--- src/rtl/serial_pkg.sv ---
// rtl/serial_pkg.sv - shared state encoding and sizing helpers for the serial add driver
package serial_pkg;

    typedef enum logic [2:0] {
        ST_IDLE  = 3'd0,
        ST_CLEAR = 3'd1,
        ST_SHIFT = 3'd2,
        ST_CARRY = 3'd3,
        ST_DONE  = 3'd4
    } state_e;

    // Bit counter width: ceil(log2(w)), never below one bit.
    function automatic int cnt_width(input int w);
        int r;
        r = $clog2(w);
        return (r < 1) ? 1 : r;
    endfunction

endpackage

--- src/rtl/piso_shift.sv ---
// rtl/piso_shift.sv - parallel-load right-shift register with serial LSB out
module piso_shift #(
    parameter int W = 8
) (
    input  logic         clk,
    input  logic         rst_n,
    input  logic         load,
    input  logic         shift,
    input  logic [W-1:0] din,
    output logic         sout
);

    logic [W-1:0] data_q;
    logic [W-1:0] data_d;

    always_comb begin
        data_d = data_q;
        if (load) begin
            data_d = din;
        end else if (shift) begin
            data_d = data_q >> 1;
        end
    end

    always_ff @(posedge clk or negedge rst_n) begin
        if (!rst_n) begin
            data_q <= '0;
        end else begin
            data_q <= data_d;
        end
    end

    assign sout = data_q[0];

endmodule

--- src/rtl/serial_add_driver.sv ---
// rtl/serial_add_driver.sv - parallel front-end that drives a bit-serial adder
module serial_add_driver
    import serial_pkg::*;
#(
    parameter int W = 8
) (
    input  logic         clk,
    input  logic         rst_n,
    input  logic         in_valid,
    output logic         in_ready,
    input  logic [W-1:0] in_a,
    input  logic [W-1:0] in_b,
    output logic         out_valid,
    input  logic         out_ready,
    output logic [W-1:0] out_sum,
    output logic         out_cout,
    output logic         ser_a,
    output logic         ser_b,
    output logic         ser_clear,
    input  logic         ser_res
);

    localparam int            CW       = cnt_width(W);
    localparam logic [CW-1:0] CNT_LAST = CW'(W - 1);

    state_e        state_q, state_d;
    logic [CW-1:0] cnt_q,   cnt_d;
    logic [W-1:0]  res_q,   res_d;
    logic [W-1:0]  sum_q,   sum_d;
    logic          cout_q,  cout_d;

    logic accept;
    logic shift_en;
    logic a_bit;
    logic b_bit;

    assign accept   = in_valid && (state_q == ST_IDLE);
    assign shift_en = (state_q == ST_SHIFT);

    piso_shift #(.W(W)) u_piso_a (
        .clk   (clk),
        .rst_n (rst_n),
        .load  (accept),
        .shift (shift_en),
        .din   (in_a),
        .sout  (a_bit)
    );

    piso_shift #(.W(W)) u_piso_b (
        .clk   (clk),
        .rst_n (rst_n),
        .load  (accept),
        .shift (shift_en),
        .din   (in_b),
        .sout  (b_bit)
    );

    always_comb begin
        state_d = state_q;
        cnt_d   = cnt_q;
        res_d   = res_q;
        sum_d   = sum_q;
        cout_d  = cout_q;
        case (state_q)
            ST_IDLE: begin
                if (accept) begin
                    state_d = ST_CLEAR;
                end
            end
            ST_CLEAR: begin
                cnt_d   = '0;
                state_d = ST_SHIFT;
            end
            ST_SHIFT: begin
                // Result fills from the MSB end so bit 0 lands in place after W shifts.
                res_d        = res_q >> 1;
                res_d[W-1]   = ser_res;
                cnt_d        = cnt_q + CW'(1);
                if (cnt_q == CNT_LAST) begin
                    state_d = ST_CARRY;
                end
            end
            ST_CARRY: begin
                sum_d   = res_q;
                cout_d  = ser_res;
                state_d = ST_DONE;
            end
            ST_DONE: begin
                if (out_ready) begin
                    state_d = ST_IDLE;
                end
            end
            default: begin
                state_d = ST_IDLE;
            end
        endcase
    end

    always_ff @(posedge clk or negedge rst_n) begin
        if (!rst_n) begin
            state_q <= ST_IDLE;
            cnt_q   <= '0;
            res_q   <= '0;
            sum_q   <= '0;
            cout_q  <= 1'b0;
        end else begin
            state_q <= state_d;
            cnt_q   <= cnt_d;
            res_q   <= res_d;
            sum_q   <= sum_d;
            cout_q  <= cout_d;
        end
    end

    assign in_ready  = (state_q == ST_IDLE);
    assign out_valid = (state_q == ST_DONE);
    assign out_sum   = sum_q;
    assign out_cout  = cout_q;
    assign ser_clear = (state_q == ST_CLEAR);
    assign ser_a     = shift_en & a_bit;
    assign ser_b     = shift_en & b_bit;

endmodule

--- config.mk ---
export PLATFORM = ihp-sg13g2
export DESIGN_NAME = serial_add_driver
export DESIGN_NICKNAME = d
export VERILOG_FILES = /design/src/rtl/serial_pkg.sv /design/src/rtl/piso_shift.sv /design/src/rtl/serial_add_driver.sv
export SDC_FILE = /design/constraint.sdc
export NUM_CORES = 1
export LEC_CHECK = 0
export BUFFER_PORTS_ARGS = -buffer_cell sg13g2_buf_2
export CAP_MARGIN = 10
export CELL_PAD_IN_SITES_DETAIL_PLACEMENT = 1
export CELL_PAD_IN_SITES_GLOBAL_PLACEMENT = 1
export CORE_MARGIN = 18
export CORE_UTILIZATION = 42
export CTS_CLUSTER_DIAMETER = 50
export DETAILED_ROUTE_END_ITERATION = 8
export GPL_TIMING_DRIVEN = 0
export PLACE_DENSITY_LB_ADDON = 0.1
export SLEW_MARGIN = 20
export SYNTH_ARGS = -nofsm -noshare
export SYNTH_HDL_FRONTEND = slang
export SYNTH_HIERARCHICAL = 1
export SYNTH_SLANG_ARGS = --single-unit
export TNS_END_PERCENT = 10
--- constraint.sdc ---
create_clock -name clk -period 1 [get_ports clk]
set_clock_uncertainty 0.05 [all_clocks]
set_input_delay 0.05 -clock clk [delete_from_list [all_inputs] [get_ports clk]]
set_output_delay 0.05 -clock clk [all_outputs]
set_load 0.005 [all_outputs]
==> reports/qor.yml <==
run_status:
  status: "finished, violations left"
  violations: "setup timing"
route:
  firstDrtPassIters: 4
  drt-initial-drc-count: 32
  wl_metal2_um: 3060
  vias: 1146
  dr_wl_metal4_um: 32
  routed_wl_um: 5360
  viasPerCell: 5.48
  wl_metal3_um: 2260
  ant_nets: 0
  drc: 0
  drt-wirelength-per-cell_um: 25.6
global_route:
  antenna_found_initial: 0
  grt_pass1_vias: 1361
  grt_overflow_total: 0
  track_usage: 0.0518
  grt_pass1_wl_um: 8760
  grt_max_degree: 9
die:
  fp.dieH_um: 124
  dieArea_um2: 15300
  ios: 35
  die_width_um: 124
  fp-row-count: 22
  initial_utilization: 0.445
  tap_cells: 0
  coreArea_um2: 7260
synth:
  yosysSeqAreaShare: 0.591
  synth_warnings: 5
  synth_top_cell_by_area: "dfrbpq_1"
  ys_dominant_reg_cell: "dfrbpq_1"
  ys_top_cells_by_count: "mux2_1 (45), dfrbpq_1 (39), nand2_1 (5), o21ai_1 (5), and2_1 (4)"
  synth.top_cell.area_share: 0.591
  syn_inst: 126
  synthesis.area_um2: 3230
  yosysMostFrequentCell: "mux2_1"
  synth.net_count: 147
  yosysUniqueCellTypes: 22
  synth_area_leaders: "dfrbpq_1 (59%), mux2_1 (25%), buf_16 (2.8%)"
  synth-seq-cells: 39
  syn_area_per_cell_um2: 25.6
setup_path:
  crit_type: "flip-flop to flip-flop"
  cp.arrival_ns: 1.11
  required_ns: 1.06
  crit_path_start: "state_q[2]"
  crit_path_end_kind: "flip-flop"
  r2r_slack_ns: -0.05
  crit_path_max_fanout: 8
  r2r_start: "state_q[2]"
  cp-start-kind: "flip-flop"
  r2r_end: "u_piso_b/data_q[1]"
  r2r_cells: 7
power:
  leakagePower_nw: 207
  finalPower_mw: 6.65
  powerDensity_nw_per_um2: 1570
  ir_worst_vdd_uv: 7750
finish:
  num-fill-cells: 431
  antenna_cells: 0
  post-route-util: 0.582
  instances_no_fill: 209
  final_nets: 231
  seqCellArea_um2: 1920
  multiInputGateArea_um2: 1130
  design_area_um2: 4230
  area_growth_pct: 30.8
  layout-drive-gt1-share: 0.321
cts:
  clock_path_buffers: 2
  cts_buffers: 9
  clkLatencyLatePin_ns: 0.22
  clock_tree.root_cell: "buf_4"
  cts_sinks: 39
  cts_tree: "built"
  htreeDepth: 3
  cts.clk_slew.worst_paths_ns: 0.04
place:
  dpl.hpwl_um: 3830
  postPlaceCellArea_um2: 3620
  dp_cells: 170
  port-buffer-count: 34
  gp_congestion: 0.488
timing:
  rsz0062_at_grt: "yes"
  tightest_slew_ns: 0.230
  min_period_over_period: 1.05
  setup_slack_ns: -0.0530
  report.final.setup_viol: 18
  finalCriticalPeriod_ns: 1.05
  drv_fanout: 0
  clock.fmax_mhz: 950
  slew_viol_final: 0
  slew-limit-headroom: 0.908
  final_hold_viol_count: 0
flow_run:
  drv_cap: 0
worst_hold_path:
  hold_class: "input pin to asynchronous set/reset pin"
==> metal layers <==
layer,vias up,track usage,share of wire
Metal4,0,0,0.0060
Metal5,-,0,0
Metal3,4,0.0780,0.42
Metal1,640,-,-
Metal2,502,0.137,0.57
==> metrics by stage <==
stage / setup WS (ns) / TNS [ns] / hold slack [ns]
finish: -0.0530 / -0.765 / 0.125
global route: -0.128 / -2.19 / 0.113
CTS: -0.0685 / -1.25 / 0.127
detailed placement: -0.330 / -5.87 / 0.149
global placement: -0.0716 / -0.960 / 0.146
floorplan: 0.00343 / 0 / 0.0815
==> where the power goes <==
group	internal, mW	switching, mW
logic	1.66	0.817
clock network	0.333	0.337
registers	3.22	0.283
==> critical path, stage by stage (launching register included) <==
cell and delay [ns]:
dfrbpq_2 0.20, nor2_2 0.10, nand2_2 0.12, buf_16 0.11, inv_16 0.03, buf_16 0.07
mux2_1 0.15, mux2_1 0.12
==> placed cells by master (no fill, tap or decap), drive strengths merged, types with 3 or more instances in the layout <==
cell	instances
and2	4
buf	69
dfrbpq	39
dlygate4sd3	19
inv	6
mux2	46
nand2	7
nor2	3
o21ai	5
==> worst max-delay path by stage <==
stage,to,slack (ns)
2_1_floorplan,u_piso_a/data_q[6],0.003
3_3_place_gp,u_piso_a/data_q[5],-0.07
3_5_place_dp,u_piso_b/data_q[1],-0.33
4_1_cts,u_piso_b/data_q[1],-0.07
5_1_grt,ser_a,-0.13
6_report,u_piso_b/data_q[1],-0.05
==> layout make-up <==
cell class,count,share of cell area
flip-flops and latches,39,0.453
multi-input cells,76,0.267
repair buffers,74,0.200
plain buffers,5,0.0339
clock buffers,9,0.0309
inverters,5,0.0137
clock inverters,1,0.00129
==> state kept, by name, summed over array words and instances, names as in the netlist <==
name / cells
u_piso_b/data_q: 8
out_cout: 1
state_q: 3
cnt_q: 3
res_q: 8
u_piso_a/data_q: 8
out_sum: 8
==> cells by family (layout without fill, tap and decap cells) <==
kind of cell    Yosys count  count (layout)  synth area share
buf+inv                  11              94            0.0612
simple gates             22              22            0.0640
flops                    39              39             0.591
compound gates            8               8            0.0247
mux                      46              46             0.259
==> repair_timing <==
item,in CTS,in global routing
hold buffers,19,0
setup endpoints to repair,32,34
setup buffers,13,3
hold endpoints to repair,20,0
gates cloned,0,0
pin swaps,3,4
resized for setup,15,4
Power figures use the tool's default switching activity.
